File: src/rtl/obr_pkg.sv
// Shared types for the one-bit register and its downstream deserializer.
package obr_pkg;

  localparam int OBR_WIDTH_DEF = 8;

  typedef logic [$clog2(OBR_WIDTH_DEF)-1:0] cnt_t;

  typedef enum logic {
    EMPTY = 1'b0,
    FULL  = 1'b1
  } buf_state_t;

endpackage

File: src/rtl/obr_deserializer_if.sv
// Serial-in / word-out bundle for obr_deserializer.
// Output handshake: a word transfers on the rising edge where word_valid & word_ready;
// word_out is stable while word_valid=1, and word_valid never depends on word_ready.
interface obr_deserializer_if
  import obr_pkg::*;
#(
  parameter int WIDTH = OBR_WIDTH_DEF
) ();

  localparam int CW = $clog2(WIDTH);

  logic             bit_in;
  logic             bit_valid;
  logic             flush;
  logic [WIDTH-1:0] word_out;
  logic             word_valid;
  logic             word_ready;
  logic [CW-1:0]    bit_count;
  logic             overrun;

  modport slave (
    input  bit_in, bit_valid, flush, word_ready,
    output word_out, word_valid, bit_count, overrun
  );

  modport master (
    output bit_in, bit_valid, flush, word_ready,
    input  word_out, word_valid, bit_count, overrun
  );

endinterface

File: src/rtl/obr_word_buf.sv
// Single-entry valid/ready output buffer with a sticky overrun flag for dropped words.
module obr_word_buf
  import obr_pkg::*;
#(
  parameter int WIDTH = OBR_WIDTH_DEF
) (
  input  logic             clk,
  input  logic             reset,
  input  logic             i_load,
  input  logic [WIDTH-1:0] i_word,
  input  logic             i_ready,
  input  logic             i_flush,
  output logic [WIDTH-1:0] o_word,
  output logic             o_valid,
  output logic             o_overrun,
  output buf_state_t       o_state
);

  buf_state_t       r_state;
  buf_state_t       w_state_next;
  logic [WIDTH-1:0] r_word;
  logic             r_overrun;
  logic             w_load_word;
  logic             w_drop;

  always_ff @(posedge clk or posedge reset) begin
    if (reset) r_state <= EMPTY;
    else       r_state <= w_state_next;
  end

  // A completion while full is only absorbed if the old word leaves on the same edge.
  always_comb begin
    w_state_next = r_state;
    w_load_word  = 1'b0;
    w_drop       = 1'b0;
    case (r_state)
      EMPTY: begin
        if (i_load) begin
          w_state_next = FULL;
          w_load_word  = 1'b1;
        end
      end
      FULL: begin
        if (i_load && i_ready) begin
          w_load_word = 1'b1;
        end else if (i_load) begin
          w_drop = 1'b1;
        end else if (i_ready) begin
          w_state_next = EMPTY;
        end
      end
      default: w_state_next = EMPTY;
    endcase
  end

  always_ff @(posedge clk or posedge reset) begin
    if (reset)            r_word <= '0;
    else if (w_load_word) r_word <= i_word;
  end

  always_ff @(posedge clk or posedge reset) begin
    if (reset)        r_overrun <= 1'b0;
    else if (i_flush) r_overrun <= 1'b0;
    else if (w_drop)  r_overrun <= 1'b1;
  end

  assign o_word    = r_word;
  assign o_valid   = (r_state == FULL);
  assign o_overrun = r_overrun;
  assign o_state   = r_state;

endmodule

File: src/rtl/obr_deserializer.sv
// Assembles WIDTH-bit words from a qualified serial bit stream and hands them to
// a single-entry output buffer.
module obr_deserializer
  import obr_pkg::*;
#(
  parameter int WIDTH     = OBR_WIDTH_DEF,
  parameter bit MSB_FIRST = 1'b1
) (
  input  logic                clk,
  input  logic                reset,
  obr_deserializer_if.slave   bus,
  output buf_state_t          o_buf_state
);

  localparam int            CW       = $clog2(WIDTH);
  localparam logic [CW-1:0] CNT_LAST = CW'(WIDTH - 1);

  logic [WIDTH-1:0] r_shift;
  logic [WIDTH-1:0] w_shift_next;
  logic [CW-1:0]    r_count;
  logic             w_accept;
  logic             w_complete;

  generate
    if (MSB_FIRST) begin : g_msb
      assign w_shift_next = {r_shift[WIDTH-2:0], bus.bit_in};
    end else begin : g_lsb
      assign w_shift_next = {bus.bit_in, r_shift[WIDTH-1:1]};
    end
  endgenerate

  // flush swallows a coincident bit, so it can never complete a word.
  assign w_accept   = bus.bit_valid & ~bus.flush;
  assign w_complete = w_accept & (r_count == CNT_LAST);

  always_ff @(posedge clk or posedge reset) begin
    if (reset) begin
      r_shift <= '0;
      r_count <= '0;
    end else if (bus.flush) begin
      r_shift <= '0;
      r_count <= '0;
    end else if (w_accept) begin
      r_shift <= w_shift_next;
      r_count <= w_complete ? '0 : r_count + 1'b1;
    end
  end

  obr_word_buf #(
    .WIDTH (WIDTH)
  ) u_word_buf (
    .clk       (clk),
    .reset     (reset),
    .i_load    (w_complete),
    .i_word    (w_shift_next),
    .i_ready   (bus.word_ready),
    .i_flush   (bus.flush),
    .o_word    (bus.word_out),
    .o_valid   (bus.word_valid),
    .o_overrun (bus.overrun),
    .o_state   (o_buf_state)
  );

  assign bus.bit_count = r_count;

endmodule

File: src/flat_wrapper.sv
// flat-port wrapper written by rule: the top's interface ports become plain ports
module obr_deserializer_flat import obr_pkg::*;
#(
  parameter int WIDTH     = OBR_WIDTH_DEF,
  parameter bit MSB_FIRST = 1'b1
)
  (clk, reset, o_buf_state, bus_bit_in, bus_bit_valid, bus_flush, bus_word_ready, bus_word_out, bus_word_valid, bus_bit_count, bus_overrun);
  obr_deserializer_if #(.WIDTH(WIDTH)) bus_i ();
  input  logic clk;
  input  logic reset;
  output buf_state_t o_buf_state;
  input wire logic [$bits(bus_i.bit_in)-1:0] bus_bit_in;
  input wire logic [$bits(bus_i.bit_valid)-1:0] bus_bit_valid;
  input wire logic [$bits(bus_i.flush)-1:0] bus_flush;
  input wire logic [$bits(bus_i.word_ready)-1:0] bus_word_ready;
  output wire logic [$bits(bus_i.word_out)-1:0] bus_word_out;
  output wire logic [$bits(bus_i.word_valid)-1:0] bus_word_valid;
  output wire logic [$bits(bus_i.bit_count)-1:0] bus_bit_count;
  output wire logic [$bits(bus_i.overrun)-1:0] bus_overrun;
  assign bus_i.bit_in = bus_bit_in;
  assign bus_i.bit_valid = bus_bit_valid;
  assign bus_i.flush = bus_flush;
  assign bus_i.word_ready = bus_word_ready;
  assign bus_word_out = bus_i.word_out;
  assign bus_word_valid = bus_i.word_valid;
  assign bus_bit_count = bus_i.bit_count;
  assign bus_overrun = bus_i.overrun;
  obr_deserializer #(.WIDTH(WIDTH), .MSB_FIRST(MSB_FIRST)) u_core (.clk(clk), .reset(reset), .bus(bus_i), .o_buf_state(o_buf_state));
endmodule
File: config.mk
export PLATFORM = ihp-sg13g2
export DESIGN_NAME = obr_deserializer_flat
export DESIGN_NICKNAME = d
export VERILOG_FILES = /design/src/rtl/obr_pkg.sv /design/src/rtl/obr_deserializer_if.sv /design/src/rtl/obr_word_buf.sv /design/src/rtl/obr_deserializer.sv /design/src/flat_wrapper.sv
export SDC_FILE = /design/constraint.sdc
export NUM_CORES = 1
export LEC_CHECK = 0
export BUFFER_PORTS_ARGS = -buffer_cell sg13g2_buf_2
export CAP_MARGIN = 15
export CORE_AREA = 18 18 81 84
export DETAILED_ROUTE_END_ITERATION = 10
export DIE_AREA = 0 0 99 102
export SLEW_MARGIN = 20
export SYNTH_ARGS = -nofsm -noshare
export SYNTH_HDL_FRONTEND = slang
export SYNTH_HIERARCHICAL = 1
export SYNTH_SLANG_ARGS = --single-unit
File: constraint.sdc
create_clock -name clk -period 1.6 [get_ports clk]
set_input_delay 0.24 -clock clk [delete_from_list [all_inputs] [get_ports clk]]
set_output_delay 0.24 -clock clk [all_outputs]
set_load 0.005 [all_outputs]
File: ihp-sg13g2_excerpts/config.mk
# Excerpt of ihp-sg13g2/config.mk
# A value set with ?= is a default, which the design's own settings replace.
export DONT_USE_CELLS += \
sg13g2_lgcp_1 \
sg13g2_sighold \
sg13g2_slgcp_1 \
sg13g2_dfrbp_2
export CORE_MARGIN ?= 17.5
export PLACE_DENSITY ?= 0.65
export MIN_ROUTING_LAYER    ?= Metal2
export MAX_ROUTING_LAYER    ?= Metal5
File: ihp-sg13g2_excerpts/tech.lef
# Excerpt of ihp-sg13g2/lef/sg13g2_tech.lef
LAYER Metal1
  TYPE ROUTING ;
  DIRECTION HORIZONTAL ;
  PITCH 0.42 ;
  WIDTH 0.16 ;
END Metal1
LAYER Metal2
  TYPE ROUTING ;
  DIRECTION VERTICAL ;
  PITCH 0.48 ;
  WIDTH 0.20 ;
END Metal2
LAYER Metal3
  TYPE ROUTING ;
  DIRECTION HORIZONTAL ;
  PITCH 0.42 ;
  WIDTH 0.20 ;
END Metal3
LAYER Metal4
  TYPE ROUTING ;
  DIRECTION VERTICAL ;
  PITCH 0.48 ;
  WIDTH 0.20 ;
END Metal4
LAYER Metal5
  TYPE ROUTING ;
  DIRECTION HORIZONTAL ;
  PITCH 0.42 ;
  WIDTH 0.20 ;
END Metal5
# Excerpt of ihp-sg13g2/lef/sg13g2_stdcell.lef
SITE CoreSite
  CLASS CORE ;
  SIZE 0.48 BY 3.78 ;
END CoreSite
File: ihp-sg13g2_excerpts/setRC.tcl
# Excerpt of ihp-sg13g2/setRC.tcl
# kohm/um and pF/um, for estimates until the routed wires are extracted.
set_layer_rc -layer Metal2 -resistance 2.53519E-03 -capacitance 1.69121E-04
set_layer_rc -layer Metal3 -resistance 1.54329E-03 -capacitance 1.82832E-04
set_layer_rc -layer Metal4 -resistance 6.31424E-04 -capacitance 1.66454E-04
set_layer_rc -layer Metal5 -resistance 6.84051E-04 -capacitance 8.57431E-05
set_wire_rc -signal -resistance 2.07259E-03 -capacitance 1.73072E-04
set_wire_rc -clock -resistance 2.48603E-03 -capacitance 1.44812E-04
File: ihp-sg13g2_excerpts/cells.lib
/* Parts of the Liberty data used for synthesis and timing (excerpt, values as in the source).
   Cells: for some kinds of gate, the type with the most instances after synthesis of the first run.
   Some cells of the worst setup path after synthesis of the first run are included. Some of that
   path's arcs have their delay table, with only the index points near the path's slews and loads.
   Where several tables fit an arc's edges, the slowest sets its delay; tables that set no delay on
   this path are left out. Everything else is left out. */
/* ihp-sg13g2/lib/sg13g2_stdcell_typ_1p20V_25C.lib */
library (sg13g2_stdcell_typ_1p20V_25C) {
  delay_model : table_lookup;
  capacitive_load_unit (1,pf);
  leakage_power_unit : "1pW";
  time_unit : "1ns";
  voltage_unit : "1V";
  input_threshold_pct_fall : 50;
  input_threshold_pct_rise : 50;
  nom_temperature : 25;
  nom_voltage : 1.2;
  output_threshold_pct_fall : 50;
  output_threshold_pct_rise : 50;
  slew_lower_threshold_pct_fall : 20;
  slew_lower_threshold_pct_rise : 20;
  slew_upper_threshold_pct_fall : 80;
  slew_upper_threshold_pct_rise : 80;
  operating_conditions (sg13g2_stdcell_typ_1p20V_25C) {
    process : 1;
    temperature : 25;
    voltage : 1.2;
  }
  lu_table_template (TIMING_DELAY_7x7ds1) {
    variable_1 : input_net_transition;
    variable_2 : total_output_net_capacitance;
  }
  cell (sg13g2_a21oi_1) {
    area : 9.072;
    cell_leakage_power : 114.477;
    pin (Y) {
      direction : "output";
      function : "!((A1*A2)+B1)";
    }
    pin (A1) {
      direction : "input";
      capacitance : 0.00301392;
    }
    pin (A2) {
      direction : "input";
      capacitance : 0.00304949;
    }
    pin (B1) {
      direction : "input";
      capacitance : 0.00287829;
    }
  }
  cell (sg13g2_dfrbpq_1) {
    area : 48.9888;
    cell_leakage_power : 510.516;
    pin (Q) {
      direction : "output";
      function : "IQ";
    }
    pin (CLK) {
      direction : "input";
      capacitance : 0.00276968;
    }
    pin (D) {
      direction : "input";
      capacitance : 0.00141962;
    }
    pin (RESET_B) {
      direction : "input";
      capacitance : 0.00508666;
    }
    ff (IQ,IQN) {
      clear : "RESET_B'";
      clocked_on : "CLK";
      next_state : "D";
    }
  }
  cell (sg13g2_mux2_1) {
    area : 18.144;
    cell_leakage_power : 246.339;
    pin (X) {
      direction : "output";
      function : "(!S*A0)+(S*A1)";
      timing () {
        related_pin : "S";
        timing_sense : negative_unate;
        timing_type : combinational;
        when : "(A0 * !A1)";
        cell_rise (TIMING_DELAY_7x7ds1) {
          index_1 ("0.0186, 0.0966, 0.174, 0.3294");
          index_2 ("0.001, 0.0234");
          values ( \
            "0.115562, 0.184804", \
            "0.148863, 0.218209", \
            "0.169573, 0.238893", \
            "0.198968, 0.268352" \
          );
        }
      }
    }
    pin (A0) {
      direction : "input";
      capacitance : 0.00278055;
    }
    pin (A1) {
      direction : "input";
      capacitance : 0.00288461;
    }
    pin (S) {
      direction : "input";
      capacitance : 0.00505031;
    }
  }
  cell (sg13g2_nand2_2) {
    area : 10.8864;
    pin (Y) {
      direction : "output";
      function : "!(A*B)";
      timing () {
        related_pin : "A";
        timing_sense : negative_unate;
        timing_type : combinational;
        cell_fall (TIMING_DELAY_7x7ds1) {
          index_1 ("0.174, 0.3294");
          index_2 ("0.001, 0.0468, 0.078");
          values ( \
            "0.0604594, 0.205843, 0.277278", \
            "0.0763355, 0.262417, 0.345925" \
          );
        }
      }
    }
    pin (A) {
      direction : "input";
      capacitance : 0.00559162;
    }
    pin (B) {
      direction : "input";
      capacitance : 0.00571313;
    }
  }
  cell (sg13g2_nand2b_1) {
    area : 9.072;
    cell_leakage_power : 128.618;
    pin (Y) {
      direction : "output";
      function : "!(!A_N*B)";
    }
    pin (A_N) {
      direction : "input";
      capacitance : 0.00224218;
    }
    pin (B) {
      direction : "input";
      capacitance : 0.00302537;
    }
  }
  cell (sg13g2_nand3_1) {
    area : 9.072;
    pin (Y) {
      direction : "output";
      function : "!(A*B*C)";
      timing () {
        related_pin : "B";
        timing_sense : negative_unate;
        timing_type : combinational;
        cell_fall (TIMING_DELAY_7x7ds1) {
          index_1 ("0.0186, 0.0966");
          index_2 ("0.001, 0.0234, 0.039");
          values ( \
            "0.0533148, 0.188643, 0.281644", \
            "0.0793009, 0.223065, 0.316535" \
          );
        }
      }
    }
    pin (A) {
      direction : "input";
      capacitance : 0.00287977;
    }
    pin (B) {
      direction : "input";
      capacitance : 0.00300949;
    }
    pin (C) {
      direction : "input";
      capacitance : 0.00297917;
    }
  }
  cell (sg13g2_nor3_1) {
    area : 9.072;
    pin (Y) {
      direction : "output";
      function : "!(A+B+C)";
      timing () {
        related_pin : "C";
        timing_sense : negative_unate;
        timing_type : combinational;
        cell_rise (TIMING_DELAY_7x7ds1) {
          index_1 ("0.0186, 0.0966");
          index_2 ("0.001, 0.0234");
          values ( \
            "0.05497, 0.255903", \
            "0.079928, 0.28532" \
          );
        }
      }
    }
    pin (A) {
      direction : "input";
      capacitance : 0.00301098;
    }
    pin (B) {
      direction : "input";
      capacitance : 0.00302226;
    }
    pin (C) {
      direction : "input";
      capacitance : 0.00289876;
    }
  }
}
**Use of the excerpt's cells after synthesis of the first run**

Instances and area:

| cell type | count | total area (um2) |
|---|---|---|
| dfrbpq_1 | 20 | 979.8 |
| mux2_1 | 8 | 145.2 |
| a21oi_1 | 8 | 72.6 |
| nand2b_1 | 8 | 72.6 |
| nand2_2 | 1 | 10.9 |
| nand3_1 | 1 | 9.1 |
| nor3_1 | 1 | 9.1 |
| types not in the excerpt (9) | 23 | 199.6 |
| total | 70 | 1,498.7 |

**Worst setup path after synthesis of the first run, arc by arc**

Ideal clock, no wire load.

- Path type: input -> register
- Arrival at the input port: 0.2400 ns

Arcs:

| cell type | arc | edges | input transition (ns) | load capacitance (pF) | arc delay (ns) | output arrival (ns) |
|---|---|---|---|---|---|---|
| nand3_1 | B -> Y | rise -> fall | 0.0000 | 0.0079 | 0.0881 | 0.3281 |
| nor3_1 | C -> Y | fall -> rise | 0.0964 | 0.0109 | 0.1710 | 0.4991 |
| nand2_2 | A -> Y | rise -> fall | 0.1804 | 0.0400 | 0.1864 | 0.6856 |
| mux2_1 | S -> X | fall -> rise | 0.1509 | 0.0014 | 0.1646 | 0.8502 |

- Arrival: 0.8502 ns
- Required time: 1.4821 ns
- Path slack: 0.6318 ns

==> impl_metrics.env, run 1 <==
export IMPL_status="finished clean"
export IMPL_htree_levels=2
export IMPL_final_area_um2=1720
export IMPL_cp_arrival_ns=1.14
export IMPL_drt_wl_total_um=2330
export IMPL_final_common_cell="buf_2"
export IMPL_core_area_um2=4010
export IMPL_p_total_mw=0.882
export IMPL_path_cells="nand3_1 > nor3_1 > nand2_2 > mux2_1"
export IMPL_postCtsHoldBufs=0
export IMPL_synth_area_per_cell_um2=21.4
export IMPL_drive_above_1_share_pct=27.1
export IMPL_ys_warn_count=5
export IMPL_path_delay_family="simple AND/OR/NAND/NOR gates"
export IMPL_seq_area_frac_synth_pct=65.4
export IMPL_worst_path_buf_inv=0
export IMPL_max_stage_delay_ns=0.23
export IMPL_final_cell_mix="buf_2 (24), dfrbpq_1 (20)"
export IMPL_dpl_cell_area_um2=1680
export IMPL_synth_cell_types=16
export IMPL_fin_skew_ns=0.00405
export IMPL_cts_repair_resized=0
export IMPL_utilization_pct=43.0
export IMPL_firstDrtPassIters=4
export IMPL_cts_max_path_buffers=2
export IMPL_pre_cts_slack_ns=0.435
export IMPL_path_clk_slew_ns=0.06
export IMPL_reg2reg_to="u_core/u_word_buf/o_word[6]"
export IMPL_taps=0
export IMPL_regArea_um2=980
export IMPL_finalSetupViolCount=0
export IMPL_num_vias=535
export IMPL_insertion_delay_ns=0.19
export IMPL_multi_input_area_um2=474
export IMPL_ys_seq_elements=20
export IMPL_worst_pin_slew_ns=0.221
export IMPL_fanout_violations=0
export IMPL_gr_total_overflow=0
export IMPL_die_y_um=102
export IMPL_tns_ns=0
export IMPL_start_util_pct=37.4
export IMPL_antenna_found_initial=0
export IMPL_drt_iter0_markers=24
export IMPL_drcViolationCount=0
export IMPL_cts_made_buffers=5
export IMPL_synth_area_um2=1500
export IMPL_dp_hpwl_um=1750
export IMPL_r2r_start="u_core/bus.bit_count[1]"
export IMPL_rsz0062_at_grt="no"
export IMPL_fin_ws_ns=0.530
export IMPL_die_w_um=99
export IMPL_hold_viol=0
export IMPL_timing_final_crit_share_pct=66.9
export IMPL_cap_viol_max_count=0
export IMPL_min_path_type="in -> reg"
export IMPL_nets=104
export IMPL_pwr_density_cell_nw_per_um2=512
export IMPL_cp_num_cells=4
export IMPL_die_area_um2=10100
export IMPL_max_slew_margin_pct=91.2
export IMPL_place_congestion=0.460
export IMPL_grt_pass1_wl_um=3770
export IMPL_crit_start="u_core/bus.bit_count[1]"
export IMPL_critPathRequiredTime_ns=1.67
export IMPL_fillers=256
export IMPL_min_path_cells=2
export IMPL_end_kind="flop"
export IMPL_hold_start="bus_flush"
export IMPL_io_pin_count=20
export IMPL_min_period_ns=1.07
export IMPL_leakagePower_nw=148
export IMPL_clock_sinks=20
export IMPL_worst_path_max_delay_cell="nand2_2"
export IMPL_root_buffer="buf_2"
export IMPL_antenna_left=0
export IMPL_maxSlewViolCount=0
export IMPL_vdd_drop_max_mv=1.93
export IMPL_worstRegToRegCells=4
export IMPL_areaGrowthSynthToFinish_pct=15.0
export IMPL_grt_max_degree=9
export IMPL_placement_io_buffers=19
export IMPL_routedWlPerCell_um=24.2
export IMPL_gr_usage_all_layers_pct=3.55
export IMPL_holdWs_ns=0.228
export IMPL_holdPathEnd="u_core/r_shift[1]"
export IMPL_rows=17
export IMPL_cp_start_kind="flop"
export IMPL_finalNonFillerCells=96
export IMPL_cts_setup_buffers=0
export IMPL_grt_pass1_vias=577
export IMPL_synth_nets=76
export IMPL_critPathKind="reg -> reg"
export IMPL_worstPathMaxFanout=8
export IMPL_syn_inst=70
export IMPL_clock_fmax_ghz=0.935
export IMPL_via_per_inst=5.57
export IMPL_diodes=0
export IMPL_r2r_slack_ns=0.53
export IMPL_dp_cells=91
export IMPL_cts_tree="built"
-- cell usage after synthesis (all sizes together) --
cell,n,area (um^2)
nand2,9,68.9
buf,3,29.0
nor2,4,29.0
mux2,8,145
nand3,1,9.07
xnor2,2,29.0
inv,3,16.3
nor2b,1,9.07
a21oi,8,72.6
nand2b,9,87.1
dfrbpq,20,980
nor3,1,9.07
xor2,1,14.5
-- power by group --
group / switching (mW) / total, mW / internal [mW]
Sequential: 0.00438 / 0.685 / 0.681
Combinational: 0.0182 / 0.0339 / 0.0157
Clock: 0.100 / 0.163 / 0.0622
Total: 0.123 / 0.882 / 0.759
-- routing by layer --
metal   vias to the layer above  track usage (%)  wire length [um]  part of all wire, %
Metal2                      239             9.40              1370                   59
Metal3                        0             5.20               958                   41
Metal1                      296                -                 -                    -
Metal4                        0                0                 0                    0
Metal5                        -                0                 0                    0
-- how the worst max path moves through the flow --
stage | end | slack, ns
after floorplan | u_core/u_word_buf/o_word[0] | 0.63
after global placement | u_core/u_word_buf/o_word[6] | 0.45
after detailed placement | u_core/u_word_buf/o_word[5] | 0.43
after CTS | u_core/u_word_buf/o_word[6] | 0.52
after global routing | u_core/u_word_buf/o_word[1] | 0.41
final | u_core/u_word_buf/o_word[6] | 0.53
-- kinds of logic (layout without fill, tap and decap cells) --
family | after synthesis | after routing | synth area share, %
xor+xnor | 3 | 3 | 2.91
mux | 8 | 8 | 9.69
compound gates | 8 | 8 | 4.84
simple gates | 25 | 25 | 14.2
buf+inv | 6 | 32 | 3.03
flops | 20 | 20 | 65.4
-- final cells by class --
type                    count  share of cell area [%]
clock buffers               5                    2.63
inverters                   3                   0.947
multi-input cells          44                    27.5
flip-flops and latches     20                    56.8
repair buffers             24                    12.1
-- sequential cells by signal (all words and copies together), names as in the netlist --
| signal | cells |
|---|---|
| u_core/r_shift | 7 |
| u_core/bus.bit_count | 3 |
| u_core/u_word_buf/o_overrun | 1 |
| u_core/u_word_buf/o_state | 1 |
| u_core/u_word_buf/o_word | 8 |
No activity file was read; power rests on OpenSTA's default activity.
==> run 2: changes to the inputs <==
==> constraint.sdc (replaced) <==
create_clock -name clk -period 0.95 [get_ports clk]
set_input_delay 0.1425 -clock clk [delete_from_list [all_inputs] [get_ports clk]]
set_output_delay 0.1425 -clock clk [all_outputs]
set_load 0.005 [all_outputs]
==> run 2 against run 1 <==
Core utilization grew 1.2 points. Clock power up 66%. Wire length is 1.8% lower. Power up 69%. Via count grew 2.2%. Final cell count up 4.2%. Non-clock buffer count grew 4. Die area did not move. First-iteration DRC count did not move. Sequential power up 68%. Critical path depth rose by 1. Register-to-register slack lost 0.45 ns. Critical path type unchanged. Largest power group unchanged. Highest routed layer is now Metal4.
==> impl_metrics.env, run 2 (synthesis gave the netlist of run 1 again) <==
export IMPL_insertion_delay_ns=0.19
export IMPL_maxSlewViolCount=0
export IMPL_diodes=0
export IMPL_grt_max_degree=9
export IMPL_grt_pass1_wl_um=3610
export IMPL_reg2reg_to="u_core/u_word_buf/o_word[1]"
export IMPL_cp_arrival_ns=0.93
export IMPL_clock_fmax_ghz=1.15
export IMPL_timing_final_crit_share_pct=91.3
export IMPL_p_total_mw=1.49
export IMPL_hold_viol=0
export IMPL_rows=17
export IMPL_largest_register_ffs=8
export IMPL_worst_pin_slew_ns=0.190
export IMPL_drive_above_1_share_pct=31.0
export IMPL_crit_start="u_core/bus.bit_count[1]"
export IMPL_top_layer="Metal4"
export IMPL_areaGrowthSynthToFinish_pct=18.3
export IMPL_die_w_um=99
export IMPL_min_path_type="in -> reg"
export IMPL_antenna_left=0
export IMPL_leakagePower_nw=146
export IMPL_gr_usage_all_layers_pct=3.40
export IMPL_fanout_violations=0
export IMPL_utilization_pct=44.2
export IMPL_io_pin_count=20
export IMPL_critPathCapture="u_core/u_word_buf/o_word[1]"
export IMPL_routedWlPerCell_um=22.8
export IMPL_fillers=251
export IMPL_core_area_um2=4010
export IMPL_max_slew_margin_pct=92.4
export IMPL_num_vias=547
export IMPL_cts_made_buffers=5
export IMPL_cp_start_kind="flop"
export IMPL_r2r_slack_ns=0.08
export IMPL_critPathKind="reg -> reg"
export IMPL_worstPathMaxFanout=8
export IMPL_place_congestion=0.466
export IMPL_nets=108
export IMPL_end_kind="flop"
export IMPL_critPathRequiredTime_ns=1.02
export IMPL_drt_wl_total_um=2280
export IMPL_rsz0062_at_grt="no"
export IMPL_tns_ns=0
export IMPL_root_buffer="buf_2"
export IMPL_cap_viol_max_count=0
export IMPL_firstDrtPassIters=4
export IMPL_dp_hpwl_um=1810
export IMPL_cts_max_path_buffers=2
export IMPL_cts_tree="built"
export IMPL_cts_setup_buffers=0
export IMPL_finalSetupViolCount=0
export IMPL_htree_levels=2
export IMPL_clock_sinks=20
export IMPL_die_y_um=102
export IMPL_r2r_start="u_core/bus.bit_count[1]"
export IMPL_via_per_inst=5.47
export IMPL_fin_skew_ns=0.00797
export IMPL_drt_iter0_markers=24
export IMPL_worstRegToRegCells=5
export IMPL_status="finished clean"
export IMPL_gr_total_overflow=0
export IMPL_wl_metal4_um=25
export IMPL_multi_input_area_um2=481
export IMPL_min_period_ns=0.867
export IMPL_die_area_um2=10100
export IMPL_regArea_um2=980
export IMPL_taps=0
export IMPL_drcViolationCount=0
export IMPL_pwr_density_cell_nw_per_um2=838
export IMPL_route_metal3_wl_um=967
export IMPL_start_util_pct=37.4
export IMPL_placement_io_buffers=19
export IMPL_final_common_cell="buf_2"
export IMPL_vdd_drop_max_mv=4.12
export IMPL_path_clk_slew_ns=0.06
export IMPL_antenna_found_initial=0
export IMPL_wl_metal2_um=1290
export IMPL_grt_pass1_vias=575
export IMPL_final_cell_mix="buf_2 (27), dfrbpq_1 (20)"
export IMPL_hold_start="bus_flush"
[run 2: cell types whose count changed in the layout (fill, tap and decap cells not counted), sizes merged]
cell	change
buf	+4
[run 2: power breakdown]
part           internal (mW)  switching, mW
clock network          0.105          0.167
logic                 0.0292         0.0325
registers               1.15        0.00551
[run 2: through the flow]
| step | hold slack [ns] | std cells | instance area (um^2) | setup WS (ns) |
|---|---|---|---|---|
| finish | 0.124 | 100 | 1770 | 0.0830 |
| global route | 0.107 | 100 | 1770 | 0.0166 |
| CTS | 0.111 | 100 | 1770 | 0.0294 |
| detailed placement | 0.280 | 95 | 1720 | 0.0400 |
| global placement | 0.273 | 95 | 1720 | 0.0524 |
| floorplan | 0.198 | 70 | 1500 | 0.00937 |
[run 2: worst min path at each step]
stage | depth (start not counted) | to
after floorplan | 1 | u_core/u_word_buf/o_overrun
after global placement | 2 | u_core/u_word_buf/o_overrun
after detailed placement | 2 | u_core/u_word_buf/o_overrun
after CTS | 2 | u_core/u_word_buf/o_overrun
after global routing | 2 | u_core/u_word_buf/o_overrun
final | 2 | u_core/bus.bit_count[2]
[run 2: worst max-delay path: stages (launching register included)]
cell and delay, ns:
dfrbpq_1 0.22, nand3_1 0.12, nor3_2 0.11, nand2_2 0.06, buf_4 0.11, mux2_1 0.13
[run 2: cell type report]
class,count,share of cell area (%)
Clock buffer,5,2.56
Inverter,3,0.921
Multi-Input combinational cell,44,27.1
Sequential cell,20,55.3
Timing Repair Buffer,28,14.1
[run 2: repair_timing]
item,4_1_cts,5_1_grt
resized for setup,0,1
hold endpoints to repair,0,0
hold buffers,0,0
endpoints found under the setup margin,0,8
[run 2: per-layer routing]
layer	vias up	track usage (%)
Metal5	-	0
Metal4	0	0
Metal3	4	5.05
Metal2	238	8.93
Metal1	305	-
==> run 3: changes to the inputs <==
--- a/config.mk
+++ b/config.mk
@@ -8,6 +8,7 @@
 export BUFFER_PORTS_ARGS = -buffer_cell sg13g2_buf_2
 export CAP_MARGIN = 15
 export CORE_AREA = 18 18 81 84
+export CTS_BUF_LIST = sg13g2_buf_4 sg13g2_buf_8 sg13g2_buf_16
 export DETAILED_ROUTE_END_ITERATION = 10
 export DIE_AREA = 0 0 99 102
 export SLEW_MARGIN = 20
==> run 3 against run 2 <==
Highest routed layer unchanged. Worst setup slack improved by 0.0086 ns. Combinational power about the same. Cell area up 1.5%. Die area did not move. Critical path depth is the same. Non-clock buffer count stayed put. Maximum frequency grew 1.0%. Wire length is 0.26% lower. Clock power rose by 37%.
==> impl_metrics.env, run 3 (synthesis gave the netlist of run 1 again) <==
export IMPL_fanout_violations=0
export IMPL_cp_num_cells=5
export IMPL_final_cell_mix="buf_2 (22), dfrbpq_1 (20)"
export IMPL_gr_total_overflow=0
export IMPL_postCtsHoldBufs=0
export IMPL_drive_above_1_share_pct=31.0
export IMPL_pwr_density_cell_nw_per_um2=884
export IMPL_diodes=0
export IMPL_final_common_cell="buf_2"
export IMPL_path_cells="nand3_1 > nor3_2 > nand2_2 > buf_4 > mux2_1"
export IMPL_via_per_inst=5.44
export IMPL_r2r_start="u_core/bus.bit_count[1]"
export IMPL_cap_viol_max_count=0
export IMPL_path_clk_slew_ns=0.04
export IMPL_io_pin_count=20
export IMPL_finalSetupViolCount=0
export IMPL_insertion_delay_ns=0.19
export IMPL_drt_iter0_markers=13
export IMPL_max_slew_margin_pct=92.4
export IMPL_die_w_um=99
export IMPL_timing_final_crit_share_pct=90.4
export IMPL_maxSlewViolCount=0
export IMPL_grt_pass1_wl_um=3650
export IMPL_cts_max_path_buffers=2
export IMPL_clock_fmax_ghz=1.16
export IMPL_htree_levels=2
export IMPL_hold_viol=0
export IMPL_fin_skew_ns=0.00501
export IMPL_root_buffer="buf_4"
export IMPL_worst_path_buf_inv=1
export IMPL_routedWlPerCell_um=22.8
export IMPL_taps=0
export IMPL_worstPathMaxFanout=8
export IMPL_reg2reg_to="u_core/u_word_buf/o_word[1]"
export IMPL_num_vias=544
export IMPL_place_congestion=0.466
export IMPL_leakagePower_nw=146
export IMPL_final_area_um2=1800
export IMPL_critPathCapture="u_core/u_word_buf/o_word[1]"
export IMPL_antenna_found_initial=0
export IMPL_pre_cts_slack_ns=0.0400
export IMPL_largest_register_ffs=8
export IMPL_p_total_mw=1.59
export IMPL_clock_sinks=20
export IMPL_antenna_left=0
export IMPL_gr_usage_all_layers_pct=3.49
export IMPL_min_period_ns=0.858
export IMPL_end_kind="flop"
export IMPL_worstRegToRegCells=5
export IMPL_placement_io_buffers=19
export IMPL_drt_wl_total_um=2280
export IMPL_cp_start_kind="flop"
export IMPL_cts_made_buffers=5
export IMPL_grt_max_degree=9
export IMPL_start_util_pct=37.4
export IMPL_dp_hpwl_um=1810
export IMPL_rows=17
export IMPL_fin_ws_ns=0.0916
export IMPL_critPathRequiredTime_ns=1.02
export IMPL_tns_ns=0
export IMPL_status="finished clean"
export IMPL_critPathKind="reg -> reg"
export IMPL_max_stage_delay_ns=0.21
export IMPL_min_path_type="in -> reg"
export IMPL_dpl_cell_area_um2=1720
export IMPL_cts_tree="built"
export IMPL_grt_pass1_vias=578
export IMPL_worst_pin_slew_ns=0.191
export IMPL_drcViolationCount=0
export IMPL_die_y_um=102
export IMPL_nets=108
export IMPL_cp_arrival_ns=0.93
export IMPL_worst_path_max_delay_cell="dfrbpq_1"
export IMPL_firstDrtPassIters=4
export IMPL_r2r_slack_ns=0.09
export IMPL_areaGrowthSynthToFinish_pct=20.1
export IMPL_crit_start="u_core/bus.bit_count[1]"
export IMPL_rsz0062_at_grt="no"
export IMPL_vdd_drop_max_mv=4.04
export IMPL_die_area_um2=10100
export IMPL_path_delay_family="simple AND/OR/NAND/NOR gates"
export IMPL_core_area_um2=4010
==> run 3: metrics by stage <==
stage	std cells	hold WS [ns]	util, %
after floorplan	70	0.198	-
after global placement	95	0.273	42.9
after detailed placement	95	0.280	42.9
after CTS	100	0.120	44.7
after global routing	100	0.121	44.9
final	100	0.127	44.9
==> run 3: worst min path at each step <==
stage                                      from                     endpoint  depth (start not counted)
floorplan                             bus_flush  u_core/u_word_buf/o_overrun                          1
global placement    u_core/u_word_buf/o_overrun  u_core/u_word_buf/o_overrun                          2
detailed placement  u_core/u_word_buf/o_overrun  u_core/u_word_buf/o_overrun                          2
CTS                                   bus_flush      u_core/bus.bit_count[2]                          2
global route                          bus_flush  u_core/u_word_buf/o_overrun                          2
finish                                bus_flush      u_core/bus.bit_count[2]                          2
==> run 3: worst reg2reg max path, delay by kind of cell, from the launching register on <==
family | cells | stage delay [ns]
and+or+nand+nor | 3 | 0.29
DFF | 1 | 0.21
muxes | 1 | 0.14
buffers and inverters | 1 | 0.11
==> run 3: layer usage <==
metal | track usage (%) | routed length [um] | up-vias
Metal4 | 0 | 8 | 0
Metal5 | 0 | 0 | -
Metal3 | 5.17 | 963 | 4
Metal2 | 9.21 | 1310 | 232
Metal1 | - | - | 308
==> run 3: repair_timing <==
action / CTS / global route
endpoints found under the setup margin: 0 / 2
setup buffers: 0 / 0
resized for setup: 0 / 1
==> run 3: cell type report <==
class	instances	area [um^2]
Fill cell	246	2210
Clock buffer	5	72.6
Inverter	3	16.3
Timing Repair Buffer	28	250
Multi-Input combinational cell	44	481
Sequential cell	20	980
==> run 3: report_power, final <==
group	switching (mW)	total, mW	internal [mW]
clock network	0.177	0.371	0.193
logic	0.0324	0.0617	0.0292
registers	0.00559	1.16	1.15
